`config.mk`:
```
export PLATFORM = asap7
export DESIGN_NAME = spi_master_tx
export DESIGN_NICKNAME = d
export VERILOG_FILES = /design/src/rtl/spi_pkg.sv /design/src/rtl/spi_clk_div.sv /design/src/rtl/spi_master_tx.sv
export SDC_FILE = /design/constraint.sdc
export NUM_CORES = 1
export LEC_CHECK = 0
export BUFFER_PORTS_ARGS = -buffer_cell BUFx4_ASAP7_75t_R
export CAP_MARGIN = 20
export CELL_PAD_IN_SITES_DETAIL_PLACEMENT = 2
export CELL_PAD_IN_SITES_GLOBAL_PLACEMENT = 2
export CORE_MARGIN = 1
export CORE_UTILIZATION = 39
export CORNER = BC
export CTS_CLUSTER_SIZE = 8
export DETAILED_ROUTE_END_ITERATION = 10
export PLACE_DENSITY = 0.84
export SYNTH_ARGS = -nofsm -noshare
export SYNTH_HDL_FRONTEND = slang
export SYNTH_SLANG_ARGS = --single-unit
```
`constraint.sdc`:
```
# times in ps, capacitances in fF
create_clock -name sclk -period 240 [get_ports sclk]
set_clock_uncertainty 5 [all_clocks]
set_input_delay 24 -clock sclk [delete_from_list [all_inputs] [get_ports sclk]]
set_output_delay 24 -clock sclk [all_outputs]
set_load 5 [all_outputs]
```
`src/rtl/spi_pkg.sv`:
```
// Shared SPI link definitions: FSM state encoding, bus mode and default word size.
// Used by both the master and the slave ends of the link.
package spi_pkg;

    typedef enum logic [1:0] {
        IDLE     = 2'd0,
        SETUP    = 2'd1,
        TRANSFER = 2'd2,
        HOLD     = 2'd3
    } spi_state_t;

    localparam logic CPOL = 1'b0;
    localparam logic CPHA = 1'b0;

    localparam int DEFAULT_DATA_WIDTH = 8;

endpackage

```
`src/rtl/spi_clk_div.sv`:
```
// Free-running divider producing a one-cycle tick every CLK_DIV sclk cycles while enabled.
// The count is held at zero whenever the enable is low, so the first tick lands CLK_DIV cycles after enable rises.
module spi_clk_div #(
    parameter int CLK_DIV = 4
) (
    input  logic sclk,
    input  logic reset,
    input  logic en,
    output logic tick
);

    localparam int CW = (CLK_DIV > 1) ? $clog2(CLK_DIV) : 1;
    localparam logic [CW-1:0] LAST = CW'(CLK_DIV - 1);

    logic [CW-1:0] cnt;

    always_ff @(posedge sclk) begin
        if (!reset || !en) begin
            cnt <= '0;
        end else if (cnt == LAST) begin
            cnt <= '0;
        end else begin
            cnt <= cnt + 1'b1;
        end
    end

    assign tick = en && (cnt == LAST);

endmodule

```
`src/rtl/spi_master_tx.sv`:
```
// Mode-0 SPI master: one full-duplex DATA_WIDTH-bit word per accepted start, MSB first,
// with a CLK_DIV-cycle select setup before the first edge and a CLK_DIV-cycle hold after the last.
module spi_master_tx
    import spi_pkg::*;
#(
    parameter int DATA_WIDTH = DEFAULT_DATA_WIDTH,
    parameter int CLK_DIV    = 4
) (
    input  logic                  sclk,
    input  logic                  reset,
    input  logic                  start,
    input  logic [DATA_WIDTH-1:0] tx_data,
    input  logic                  miso,
    output logic                  spi_clk,
    output logic                  mosi,
    output logic                  slave_select,
    output logic [DATA_WIDTH-1:0] rx_data,
    output logic                  busy,
    output logic                  done
);

    if (CLK_DIV < 2) begin : g_bad_clk_div
        $error("spi_master_tx: CLK_DIV must be at least 2");
    end
    if (CPOL != 1'b0 || CPHA != 1'b0) begin : g_bad_mode
        $error("spi_master_tx: only SPI mode 0 is implemented");
    end

    localparam int BW = (DATA_WIDTH > 1) ? $clog2(DATA_WIDTH) : 1;
    localparam logic [BW-1:0] LAST_BIT = BW'(DATA_WIDTH - 1);

    spi_state_t state, state_nxt;

    logic [DATA_WIDTH-1:0] tx_shift;
    logic [DATA_WIDTH-1:0] rx_shift;
    logic [BW-1:0]         bit_cnt;
    logic                  tick;
    logic                  rise_tick;
    logic                  fall_tick;

    spi_clk_div #(
        .CLK_DIV (CLK_DIV)
    ) u_clk_div (
        .sclk  (sclk),
        .reset (reset),
        .en    (state != IDLE),
        .tick  (tick)
    );

    // The SETUP-ending tick is also the first rising edge, so it samples like any other rise.
    assign rise_tick = tick && !spi_clk && (state == SETUP || state == TRANSFER);
    assign fall_tick = tick &&  spi_clk && (state == TRANSFER);

    always_ff @(posedge sclk) begin
        if (!reset) begin
            state <= IDLE;
        end else begin
            state <= state_nxt;
        end
    end

    always_comb begin
        state_nxt = state;
        case (state)
            IDLE:     if (start) state_nxt = SETUP;
            SETUP:    if (tick) state_nxt = TRANSFER;
            TRANSFER: if (fall_tick && bit_cnt == LAST_BIT) state_nxt = HOLD;
            HOLD:     if (tick) state_nxt = IDLE;
            default:  state_nxt = IDLE;
        endcase
    end

    always_ff @(posedge sclk) begin
        if (!reset) begin
            tx_shift <= '0;
            rx_shift <= '0;
            bit_cnt  <= '0;
            spi_clk  <= CPOL;
            rx_data  <= '0;
            done     <= 1'b0;
        end else begin
            done <= 1'b0;
            if (state == IDLE && start) begin
                tx_shift <= tx_data;
                bit_cnt  <= '0;
            end
            if (state == HOLD && tick) begin
                done    <= 1'b1;
                rx_data <= rx_shift;
            end
            if (rise_tick) begin
                spi_clk  <= 1'b1;
                rx_shift <= {rx_shift[DATA_WIDTH-2:0], miso};
            end
            // The last falling edge leaves bit 0 on mosi through HOLD instead of shifting it out.
            if (fall_tick) begin
                spi_clk <= 1'b0;
                if (bit_cnt != LAST_BIT) begin
                    tx_shift <= {tx_shift[DATA_WIDTH-2:0], 1'b0};
                    bit_cnt  <= bit_cnt + 1'b1;
                end
            end
        end
    end

    assign busy         = (state != IDLE);
    assign slave_select = (state == IDLE);
    assign mosi         = (state != IDLE) && tx_shift[DATA_WIDTH-1];

endmodule

```
After elaboration in Yosys (flattened, before gate mapping)
Cells that the tools add are included.
{"block": "totals", "elab_cells": 52, "output_inout_bits": 13, "input_bits": 12, "register_bits": 33}
{"block": "op_classes", "n_addsub": 2, "muxes": 12, "n_reduce_logical": 19, "bitwise_logic": 1, "n_eq_ne": 10}
{"cell": "2-to-1 mux 8 bit", "n": 3}
{"cell": "logical AND 1 bit", "n": 9}
{"cell": "2-to-1 mux 3 bit", "n": 3}
{"cell": "2-to-1 mux 2 bit", "n": 4}
{"cell": "one-hot mux 2 bit (4 select lines)", "n": 1}
{"cell": "== test 2 bit (second input constant)", "n": 3}
{"cell": "inequality test 2 bit (second input constant)", "n": 3}
{"cell": "AND reduction 4 bit", "n": 1}
{"cell": "OR reduction 2 bit", "n": 2}
{"cell": "adder 3 x 1 -> 3 bit (second input constant)", "n": 1}
{"cell": "== test 3 bit (second input constant)", "n": 1}
{"cell": "logical NOT 1 bit", "n": 3}
{"cell": "inequality test 3 bit (second input constant)", "n": 1}
{"cell": "adder 2 x 1 -> 2 bit (second input constant)", "n": 1}
{"cell": "== test 2 x 1 -> 1 bit (second input constant)", "n": 1}
{"cell": "logical NOT 2 bit", "n": 1}
{"cell": "logical OR 1 bit", "n": 2}
{"cell": "inequality test 2 x 1 -> 1 bit (second input constant)", "n": 1}
{"cell": "nonzero test 2 bit", "n": 1}
{"cell": "2-to-1 mux 1 bit", "n": 1}
{"cell": "NOT 1 bit", "n": 1}

Longest topological paths before layout
Gate-level depths: netlist of run 1.
{"block": "depth", "depth_word": 7, "mapped_depth": 5, "ltp_nobuf": 3}

Cells and area by module
Synthesis of run 1 repeated with hierarchy kept, for this count alone.
{"block": "unflattened", "cells_unflattened": 168, "area_unflattened_um2": 21.783}
{"mod": "spi_master_tx", "area_per_inst_um2": 20.660, "instances": 1, "seq_area_each_um2": 9.040, "cells_per_inst": 160}
{"mod": "spi_clk_div", "area_per_inst_um2": 1.123, "instances": 1, "seq_area_each_um2": 0.583, "cells_per_inst": 8}

Worst setup path before layout of run 1
Ideal clock, no wire load.
{"block": "synth_path", "path_kind": "flip-flop to flip-flop", "startpoint": "register state[1]", "endpoint": "register tx_shift[1]", "path_stages_with_launch": 5, "period_less_slack_ps": 162.2, "slack_ps": 77.8, "setup_ps": 15.2, "t_required_ps": 219.8, "path_buffers": 1, "arrival_time_ps": 142.0, "path_cell_list": "DFFHQNx1 BUFx3 INVx1 AND5x1 OA211x2"}
{"block": "synth_via", "elab_chain_len": 5, "elab_cells_between_ends": 10, "classes_between": "1 x eq/ne; 3 x mux; 6 x reduce/logical"}
{"item": "start: declaration", "line": "spi_master_tx.sv:32", "rtl": "spi_state_t state, state_nxt;"}
{"item": "start signal: assignment", "line": "spi_master_tx.sv:58", "rtl": "state <= state_nxt;"}
{"item": "logical NOT 2 bit or nonzero test 2 bit (tied branches)", "line": "spi_master_tx.sv:83, spi_master_tx.sv:46"}
{"item": "logical AND 1 bit, on equally long branches", "line": "spi_master_tx.sv:83, spi_clk_div.sv:27"}
{"item": "2-to-1 mux 8 bit or logical AND 1 bit (tied branches)", "line": "spi_master_tx.sv:83, spi_master_tx.sv:52"}
{"item": "2-to-1 mux 8 bit or logical AND 1 bit (tied branches)", "line": "spi_master_tx.sv:98, spi_master_tx.sv:52"}
{"item": "2-to-1 mux 8 bit *", "line": "spi_master_tx.sv:96", "rtl": "if (fall_tick) begin"}
{"item": "end signal: assignment", "line": "spi_master_tx.sv:84", "rtl": "tx_shift <= tx_data;"}
{"item": "end signal: assignment", "line": "spi_master_tx.sv:99", "rtl": "tx_shift <= {tx_shift[DATA_WIDTH-2:0], 1'b0};"}
{"item": "end: declaration", "line": "spi_master_tx.sv:34", "rtl": "logic [DATA_WIDTH-1:0] tx_shift;"}
Every way passes the cells marked *; elsewhere a longest branch is shown, timed or not.
A chain may end at the register's enable or synchronous reset.

Worst setup path in the final report of run 1
{"block": "layout_path", "startpoint": "register state[0]", "endpoint": "output port mosi"}
{"block": "layout_via", "elab_chain_len": 2}
{"item": "nonzero test 2 bit", "line": "spi_master_tx.sv:108", "rtl": "assign mosi = (state != IDLE) && tx_shift[DATA_WIDTH-1];"}
{"item": "logical AND 1 bit", "line": "spi_master_tx.sv:108"}
{"item": "end: declaration", "line": "spi_master_tx.sv:15", "rtl": "output logic mosi,"}
Every way passes these cells.

==> results of run 1 <==
final cells by class:
class | instances | share of cell area (%)
Clock buffer | 7 | 2.096
Clock inverter | 1 | 0.2758
Inverter | 34 | 5.626
Multi-Input combinational cell | 98 | 39.38
Sequential cell | 33 | 36.40
Tap cell | 54 | 5.957
Timing Repair Buffer | 27 | 10.26
power by group:
| group | internal (uW) | switching (uW) |
|---|---|---|
| combinational | 20.3 | 21.1 |
| sequential | 211 | 2.85 |
| clock | 45.6 | 73.1 |
| total | 277 | 97.0 |
critical path, cell delays in order (launching register included):
cell and delay (ps):
DFFHQNx1_ASAP7_75t_R 54, BUFx3_ASAP7_75t_R 28, NAND2x1_ASAP7_75t_R 21, AND2x2_ASAP7_75t_R 20
BUFx4_ASAP7_75t_R 20
cells by family after synthesis:
family	Yosys count	share of synthesized area (%)
AOI/OAI and AO/OA	39	18.79
and+or+nand+nor	56	24.89
buffers and inverters	48	11.87
xor gates and xnor gates	3	2.117
DFF	33	42.33
routing by layer:
metal	wire length (microns)	up-vias
M7	0	-
M6	0	0
M5	15	0
M4	35	22
M3	254	76
M2	200	917
M1	-	676
synthesized netlist by cell type:
cell | number | area (sq um)
INVx1_ASAP7_75t_R | 34 | 1.487
DFFHQNx1_ASAP7_75t_R | 33 | 9.623
OA211x2_ASAP7_75t_R | 25 | 2.916
OR4x1_ASAP7_75t_R | 12 | 1.225
AND4x1_ASAP7_75t_R | 9 | 0.9185
AO21x1_ASAP7_75t_R | 9 | 0.7873
BUFx2_ASAP7_75t_R | 9 | 0.6561
OR2x2_ASAP7_75t_R | 9 | 0.7873
OR5x1_ASAP7_75t_R | 7 | 0.8165
AND3x1_ASAP7_75t_R | 6 | 0.5249
AO32x1_ASAP7_75t_R | 3 | 0.3499
BUFx3_ASAP7_75t_R | 3 | 0.2624
NOR2x1_ASAP7_75t_R | 3 | 0.2624
OR3x1_ASAP7_75t_R | 3 | 0.2624
AND2x2_ASAP7_75t_R | 2 | 0.1750
BUFx6f_ASAP7_75t_R | 2 | 0.2916
NOR3x1_ASAP7_75t_R | 2 | 0.3208
XOR2x2_ASAP7_75t_R | 2 | 0.3208
AND5x1_ASAP7_75t_R | 1 | 0.1166
AOI21x1_ASAP7_75t_R | 1 | 0.1166
NAND2x1_ASAP7_75t_R | 1 | 0.08748
NAND3x1_ASAP7_75t_R | 1 | 0.1604
OA21x2_ASAP7_75t_R | 1 | 0.1021
XNOR2x2_ASAP7_75t_R | 1 | 0.1604
worst paths after layout:
kind | start | endpoint | cells past startpoint
min | reset | state[1] | 2
max | state[0] | mosi | 4
max reg2reg | u_clk_div.cnt[0] | rx_data[5] | 3
min reg2reg | u_clk_div.cnt[0] | u_clk_div.cnt[0] | 1
sequential cells by signal, indices dropped and copies added, names as in the netlist:
| register | cells |
|---|---|
| rx_shift | 8 |
| state | 2 |
| rx_data | 8 |
| bit_cnt | 3 |
| u_clk_div.cnt | 2 |
| done | 1 |
| spi_clk | 1 |
| tx_shift | 8 |
per-stage QoR:
| step | utilization (%) | setup WS [ps] | power (uW) | std cells | hold WS, ps |
|---|---|---|---|---|---|
| global placement | 46.83 | 65.67 | 262.6 | 246 | 43.64 |
| global route | 47.96 | 20.15 | 382.8 | 254 | 14.41 |
| finish | 47.96 | 30.12 | 373.9 | 254 | 15.49 |
| floorplan | - | 77.79 | 254.1 | 179 | 21.62 |
| CTS | 47.96 | 28.07 | 376.6 | 254 | 13.79 |
| detailed placement | 46.83 | 62.21 | 263.3 | 246 | 44.65 |
==> summary.txt, run 1 <==
Floorplanning
  – Number of top-level pins: 25
  – Floorplan die area: 92.81 sq um
  – Horizontal die dimension: 9.634 microns
  – Number of standard-cell rows in the floorplan: 27
  – Vertical extent of the die: 9.634 microns
  – Effective utilization at floorplan: 41.24%
  – Area inside the core boundary: 55.11 sq um

Global routing
  – Maximum number of pins on one net before global-route repair: 36
  – GR M4 Demand/Resource: 2.130%
  – GR M3 Demand/Resource: 14.70%
  – M2 Use GR: 16.01%
  – Gr usage total: 7.237%
  – Most crowded layer after global routing: M2
  – Aggregate global routing overflow: 0
  – Via count of the first global-routing pass: 1,689
  – First-pass GRT wire length: 824 microns

Routing
  – Detailed-route wire length per cell: 1.984 microns
  – Number of design-rule violations left by the first detailed-router iteration: 42
  – DRC violations left: 0
  – DR vias: 1,691
  – Final Routed Wirelength: 504 microns
  – DRT Pass-1 Iters: 4
  – Routed vias/inst: 6.657
  – Antenna viol nets, final: 0

Clock network
  – Clk buf depth: 2
  – Clock Root Buffer: BUFx2_ASAP7_75t_R
  – CTS hold repair buffers: 0
  – Maximum level of the CTS H-tree: 2
  – Clock insertion delay at the later pin of the skew report: 38 ps
  – Clock Sink Count: 33
  – TritonCTS clock tree: built
  – Count of cells resized by post-cts repair: 0
  – Setup fix buffers added after clock tree synthesis: 0
  – Register clock-pin slew on the reported worst setup and hold paths: 24 ps
  – Number of buffers inserted during clock tree synthesis: 5

Hold path
  – Worst hold path class: input port to register

Synthesis
  – Syn Area/Cell: 0.1270 sq um
  – Cells after Synth: 179
  – YS warnings: 1
  – Syn_nets: 191
  – Cell area after synthesis: 22.73 sq um
  – Seq/Total Area, Yosys: 42.33%
  – Count of unique library cells instantiated by Yosys: 24
  – #FFs+latches synth: 33

Placement
  – DP Area: 25.81 sq um
  – Global placer's final weighted congestion: 0.5282
  – Port Buf Inserts: 24
  – Half-perimeter wire length of the detailed placement result: 359.5 microns

Critical path
  – Internal reg-to-reg setup slack: 66 ps
  – Data required, critical path: 211 ps
  – Critical path arrival: 181 ps
  – Crit path kind: register to primary output
  – Critical Path Fanout Max: 10
  – Crit end category: primary output
  – Kind of start point of the critical path: register

Cells and area
  – Most common cell after layout, fill and taps aside: INVx1_ASAP7_75t_R
  – Fraction of final layout cells sized beyond drive strength 1: 37.50%
  – Filler cells: 364
  – Most used cells in the layout excluding fill and tap cells: INVx1_ASAP7_75t_R (34), DFFHQNx1_ASAP7_75t_R (33), OA211x2_ASAP7_75t_R (25)
  – Number of nets in the layout: 211
  – Final non-filler cell area: 26.43 sq um
  – Area overhead of the layout relative to synthesis: 16.29%
  – Diode insertion count for antenna repair: 0
  – Area used by multi-input combinational logic: 10.41 sq um
  – Footprint of the flip-flops and latches: 9.623 sq um

Power and ir drop
  – Max IR drop VDD: 2.369 mV
  – Leakage power: 0.01680 uW
  – Power per Cell Area: 14,140 nW/um^2

STA
  – Pin slew with the least headroom to its limit: 70.52 ps
  – Accumulated negative setup slack: 0 ps
  – Fmax: 4.765 GHz
  – Min Tclk post-route: 209.9 ps
  – Share of the cycle needed by the critical path after routing: 87.45%
  – Final setup viols: 0
  – Endpoints failing hold: 0
  – Setup repair after global routing missed its margin: no
  – Slew HR: 77.96%
  – Final-report max-slew violation count: 0

Status
  – Status: finished, final reports clean

Run
  – Count of max-cap constraint violations: 0
No activity file was read; power rests on OpenSTA's default activity.
==> run 2, diff against run 1 <==
--- a/config.mk
+++ b/config.mk
@@ -5,16 +5,17 @@
 export SDC_FILE = /design/constraint.sdc
 export NUM_CORES = 1
 export LEC_CHECK = 0
-export BUFFER_PORTS_ARGS = -buffer_cell BUFx4_ASAP7_75t_R
 export CAP_MARGIN = 20
 export CELL_PAD_IN_SITES_DETAIL_PLACEMENT = 2
 export CELL_PAD_IN_SITES_GLOBAL_PLACEMENT = 2
 export CORE_MARGIN = 1
-export CORE_UTILIZATION = 39
+export CORE_UTILIZATION = 36
 export CORNER = BC
 export CTS_CLUSTER_SIZE = 8
 export DETAILED_ROUTE_END_ITERATION = 10
-export PLACE_DENSITY = 0.84
+export DONT_BUFFER_PORTS = 1
+export PLACE_DENSITY = 0.76
 export SYNTH_ARGS = -nofsm -noshare
 export SYNTH_HDL_FRONTEND = slang
 export SYNTH_SLANG_ARGS = --single-unit
+export TNS_END_PERCENT = 30
==> constraint.sdc (replaced) <==
# times in ps, capacitances in fF
create_clock -name sclk -period 180 [get_ports sclk]
set_clock_uncertainty 5 [all_clocks]
set_input_delay 18 -clock sclk [delete_from_list [all_inputs] [get_ports sclk]]
set_output_delay 18 -clock sclk [all_outputs]
set_load 5 [all_outputs]
==> run 2 against run 1 <==
Compared with the run above:
- cell area is 4.5% lower
- die area increased by 6.6%
- largest cell class unchanged
- critical path type is now register to register
- clock power increased by 35%
- critical endpoint is now tx_shift[3]
- core utilization decreased by 7.1 points
==> summary.txt, run 2 (synthesized netlist as in run 1, its figures left out) <==
Cells and area
  – Most used cells in the layout excluding fill and tap cells: INVx1_ASAP7_75t_R (34), DFFHQNx1_ASAP7_75t_R (32), OA211x2_ASAP7_75t_R (25)
  – Final non-filler cell area: 25.25 sq um
  – Diode insertion count for antenna repair: 0
  – Area used by multi-input combinational logic: 10.47 sq um
  – Filler cells: 400
  – Largest registers in the final layout: rx_data (8), rx_shift (8), tx_shift (8)
  – Area overhead of the layout relative to synthesis: 11.10%
  – Fraction of final layout cells sized beyond drive strength 1: 34.57%
  – Footprint of the flip-flops and latches: 9.637 sq um
  – Count of non-filler cells in the finished layout: 246
  – Number of nets in the layout: 199
  – Most common cell after layout, fill and taps aside: INVx1_ASAP7_75t_R

STA
  – Endpoints failing hold: 0
  – Accumulated negative setup slack: 0 ps
  – Pin slew with the least headroom to its limit: 87.19 ps
  – Share of the cycle needed by the critical path after routing: 95.31%
  – Final setup viols: 0
  – Fmax: 5.829 GHz
  – Final-report max-slew violation count: 0
  – Min Tclk post-route: 171.6 ps
  – Slew HR: 72.75%
  – Setup repair after global routing missed its margin: no

Power and ir drop
  – Leakage power: 0.01608 uW
  – Max IR drop VDD: 2.832 mV
  – Power per Cell Area: 19,610 nW/um^2
  – Overall Power: 495.3 uW

Clock network
  – Clock insertion delay at the later pin of the skew report: 38 ps
  – Maximum level of the CTS H-tree: 2
  – TritonCTS clock tree: built
  – Clock Root Buffer: BUFx2_ASAP7_75t_R
  – Number of buffers inserted during clock tree synthesis: 5
  – Clock Sink Count: 33
  – Clk buf depth: 2
  – Register clock-pin slew on the reported worst setup and hold paths: 25 ps

Critical path
  – Critical path arrival: 205 ps
  – Data required, critical path: 213 ps
  – CP peak stage delay: 44 ps
  – Crit path kind: register to register
  – Crit end category: register
  – Crit-path slowest cell: DFFHQNx1_ASAP7_75t_R
  – Chain of cells forming the critical path: BUFx3 -> OR3x1 -> OR5x1 -> OA211x2
  – Kind of start point of the critical path: register
  – Critical Path Fanout Max: 11

Routing
  – Detailed-route wire length per cell: 1.939 microns
  – M4 routed WL: 28 microns
  – Antenna viol nets, final: 0
  – Routed vias/inst: 6.614
  – Routed length on M3: 234 microns
  – Number of design-rule violations left by the first detailed-router iteration: 75
  – Wire length the detailed router placed on M2: 198 microns
  – DR vias: 1,627
  – DRT Pass-1 Iters: 3
  – DRC violations left: 0
  – Final Routed Wirelength: 477 microns

Placement
  – Port Buf Inserts: 0
  – DP Area: 24.23 sq um
  – Global placer's final weighted congestion: 0.4990
  – Post-placement cell count: 234
  – Half-perimeter wire length of the detailed placement result: 343.2 microns

Global routing
  – Gr usage total: 6.071%
  – Maximum number of pins on one net before global-route repair: 36
  – First-pass GRT wire length: 759 microns
  – Aggregate global routing overflow: 0
  – Via count of the first global-routing pass: 1,609

Hold path
  – Worst hold path class: input port to register

Status
  – Status: finished, final reports clean

Floorplanning
  – Number of top-level pins: 25
  – Effective utilization at floorplan: 36.82%
  – Floorplan die area: 98.92 sq um
  – Vertical extent of the die: 9.946 microns
  – Number of standard-cell rows in the floorplan: 29
  – Area inside the core boundary: 61.73 sq um
  – Horizontal die dimension: 9.946 microns

Run
  – Count of max-cap constraint violations: 0
run 2: changes by cell type in the layout (fill, tap and decap cells not counted):
cell | before | now
NAND2x2_ASAP7_75t_R | 0 | 1
BUFx4_ASAP7_75t_R | 24 | 0
BUFx6f_ASAP7_75t_R | 0 | 1
DFFHQNx2_ASAP7_75t_R | 0 | 1
BUFx2_ASAP7_75t_R | 6 | 8
BUFx3_ASAP7_75t_R | 3 | 12
DFFHQNx1_ASAP7_75t_R | 33 | 32
NAND2x1_ASAP7_75t_R | 1 | 0
run 2: routing by layer:
| layer | track usage [%] | vias to the layer above | part of all wire, % |
|---|---|---|---|
| M5 | 2.114 | 0 | 3.1 |
| M1 | - | 652 | - |
| M4 | 2.233 | 18 | 5.9 |
| M2 | 12.48 | 895 | 42 |
| M3 | 12.63 | 62 | 49 |
| M6 | 0 | 0 | 0 |
| M7 | 0 | - | 0 |
run 2: final cells by class:
cell class | instances | area share (%)
clock inverter | 1 | 0.2887
inverter | 34 | 5.889
multi-input combinational | 98 | 41.45
sequential | 33 | 38.16
tap | 58 | 6.697
clock buffer | 7 | 2.194
timing repair buffer | 15 | 5.312
run 2: final timing paths:
kind,start,end,slack (ps),depth (start not counted)
hold reg to reg,bit_cnt[0],bit_cnt[0],49,1
hold / removal,tx_data[5],tx_shift[5],4,3
setup / recovery,state[1],tx_shift[3],8,4
setup reg to reg,state[1],tx_shift[3],8,4
run 2: worst max-delay path: cells and delay by family (launching register included):
family / cells / cell delay, ps
simple gates: 2 / 76
flops: 1 / 44
compound gates: 1 / 26
buf+inv: 1 / 19
run 2: repair_timing:
action,in CTS,in global routing
hold endpoints to repair,33,0
resized for setup,1,1
setup endpoints to repair,3,2
hold buffers,2,0
setup buffers,2,0
run 2: power breakdown:
| part | total, uW | switching (uW) | internal [uW] |
|---|---|---|---|
| combinational | 50.4 | 28.0 | 22.4 |
| clock | 161 | 100 | 60.9 |
| sequential | 284 | 2.46 | 281 |
| total | 495 | 131 | 365 |
run 2: metrics by stage:
step / utilization [%] / setup WS (ps) / hold slack [ps]
finish: 40.91 / 8.444 / 4.032
global route: 40.91 / 4.578 / 1.837
CTS: 40.81 / 4.362 / 3.196
detailed placement: 39.25 / 11.98 / 16.87
global placement: 39.25 / 13.30 / 15.66
floorplan: - / 17.79 / 15.62
==> run 3, diff against run 2 <==
==> constraint.sdc (replaced) <==
# times in ps, capacitances in fF
create_clock -name sclk -period 180 [get_ports sclk]
set_clock_uncertainty 5 [all_clocks]
set_input_delay 36 -clock sclk [delete_from_list [all_inputs] [get_ports sclk]]
set_output_delay 36 -clock sclk [all_outputs]
set_load 5 [all_outputs]
==> run 3 against run 2 <==
Compared with the run above:
- routed wire length increased by 4.8%
- combinational power decreased by 1%
- sequential power about the same
- setup slack got worse by 7.7 ps
- cell area increased by 1.7%
- via count increased by 4.6%
- flip-flop and latch count unchanged
- cell count increased by 0.41%
- register-to-register slack got worse by 8 ps
- core utilization increased by 0.71 points
- non-clock buffer count increased by 1
- critical endpoint is now tx_shift[2]
==> summary.txt, run 3 (synthesized netlist as in run 1, its figures left out) <==
Power and ir drop
  – Max IR drop VDD: 4.222 mV
  – Leakage power: 0.01661 uW
  – Power per Cell Area: 20,100 nW/um^2

Cells and area
  – Area overhead of the layout relative to synthesis: 13.02%
  – Fraction of final layout cells sized beyond drive strength 1: 35.45%
  – Core occupancy in the finished layout: 41.62%
  – Number of nets in the layout: 200
  – Most used cells in the layout excluding fill and tap cells: INVx1_ASAP7_75t_R (33), DFFHQNx1_ASAP7_75t_R (33), OA211x2_ASAP7_75t_R (25)
  – Largest registers in the final layout: rx_data (8), rx_shift (8), tx_shift (8)
  – Filler cells: 385
  – Final non-filler cell area: 25.69 sq um
  – Diode insertion count for antenna repair: 0

Critical path
  – Kind of start point of the critical path: register
  – Critical path arrival: 206 ps
  – Reg2Reg Depth: 5
  – Internal reg-to-reg setup slack: 0.7 ps
  – Crit end category: register
  – R2R Path End: tx_shift[2]
  – Critical Path Fanout Max: 10
  – Reg-to-reg startpoint: state[1]
  – Crit path kind: register to register
  – Data required, critical path: 207 ps

STA
  – Min Tclk post-route: 179.3 ps
  – Share of the cycle needed by the critical path after routing: 99.60%
  – Final setup viols: 0
  – Fmax: 5.578 GHz
  – Accumulated negative setup slack: 0 ps
  – Pin slew with the least headroom to its limit: 52.98 ps
  – Setup repair after global routing missed its margin: yes
  – Slew HR: 83.44%
  – Final-report max-slew violation count: 0
  – Endpoints failing hold: 0

Clock network
  – Clock insertion delay at the later pin of the skew report: 39 ps
  – Number of buffers inserted during clock tree synthesis: 5
  – Clock Root Buffer: BUFx2_ASAP7_75t_R
  – Register clock-pin slew on the reported worst setup and hold paths: 25 ps
  – Maximum level of the CTS H-tree: 2
  – Clock Sink Count: 33
  – TritonCTS clock tree: built
  – Clk buf depth: 2

Floorplanning
  – Horizontal die dimension: 9.946 microns
  – Number of standard-cell rows in the floorplan: 29
  – Number of top-level pins: 25
  – Area inside the core boundary: 61.73 sq um
  – Floorplan die area: 98.92 sq um
  – Vertical extent of the die: 9.946 microns
  – Effective utilization at floorplan: 36.82%

Placement
  – Port Buf Inserts: 0
  – Half-perimeter wire length of the detailed placement result: 346 microns
  – Global placer's final weighted congestion: 0.5060
  – DP Area: 24.14 sq um

Global routing
  – Via count of the first global-routing pass: 1,592
  – Aggregate global routing overflow: 0
  – Maximum number of pins on one net before global-route repair: 30
  – Gr usage total: 6.309%
  – First-pass GRT wire length: 782 microns

Hold path
  – Hold-critical path depth: 2
  – Worst hold path class: input port to register
  – Capture endpoint of the worst hold path: bit_cnt[1]
  – Source of the worst hold timing path: reset

Status
  – Status: finished, final reports clean

Routing
  – Number of design-rule violations left by the first detailed-router iteration: 114
  – Antenna viol nets, final: 0
  – DRT Pass-1 Iters: 2
  – DRC violations left: 0
  – Routed vias/inst: 6.891
  – Final Routed Wirelength: 500 microns
  – Detailed-route wire length per cell: 2.024 microns
  – DR vias: 1,702

Run
  – Count of max-cap constraint violations: 0
==> run 3: through the flow <==
stage	hold slack, ps	power, uW	instances	worst slack (ps)
finish	3.662	516.5	247	0.7224
global placement	33.75	336.8	233	9.483
CTS	2.565	517.7	247	1.743
global route	2.147	529.5	247	-4.117
floorplan	33.62	338.8	179	8.743
detailed placement	34.04	337.8	233	5.514
==> run 3: what timing repair did <==
action,4_1_cts,5_1_grt
endpoints found under the hold margin,8,0
setup endpoints to repair,3,13
hold buffers,1,0
setup buffers,5,0
pin swaps,1,1
gates resized for setup,3,3
==> run 3: how the worst max path moves through the flow <==
stage	cells after the start	slack [ps]	start	to
after detailed placement	4	6	state[0]	tx_shift[4]
after floorplan	4	9	state[0]	mosi
after global placement	4	9	state[0]	tx_shift[2]
after CTS	4	2	state[0]	slave_select
after global routing	4	-4	state[1]	slave_select
final	5	0.7	state[1]	tx_shift[2]
==> run 3: power by group <==
group	switching [uW]	total (uW)	leakage, uW	internal (uW)
sequential	2.73	284	0.00542	281
clock	102	183	0.000544	80.9
combinational	25.9	49.9	0.0106	24.0
total	130	516	0.0166	386
==> run 3: worst max-delay path, cell delays in order (launching register included) <==
cell	delay, ps
DFFHQNx1_ASAP7_75t_R	45
BUFx6f_ASAP7_75t_R	17
BUFx3_ASAP7_75t_R	20
INVx1_ASAP7_75t_R	14
AND5x1_ASAP7_75t_R	42
OA211x2_ASAP7_75t_R	27
==> run 3: final cells by class <==
cell class	instances	area (sq um)	share of cell area, %
Multi-Input combinational cell	98	10.60	41.26
Clock inverter	2	0.1458	0.5675
Sequential cell	33	9.623	37.46
Tap cell	58	1.691	6.583
Timing Repair Buffer	16	1.531	5.959
Clock buffer	6	0.5978	2.327
Inverter	34	1.502	5.846
==> run 3: routing by layer <==
metal | global-route usage [%] | vias up | wire [microns]
M7 | 0 | - | 0
M3 | 12.29 | 91 | 237
M2 | 13.66 | 934 | 201
M6 | 0 | 0 | 0
M5 | 2.330 | 0 | 21
M1 | - | 654 | -
M4 | 2.523 | 23 | 40
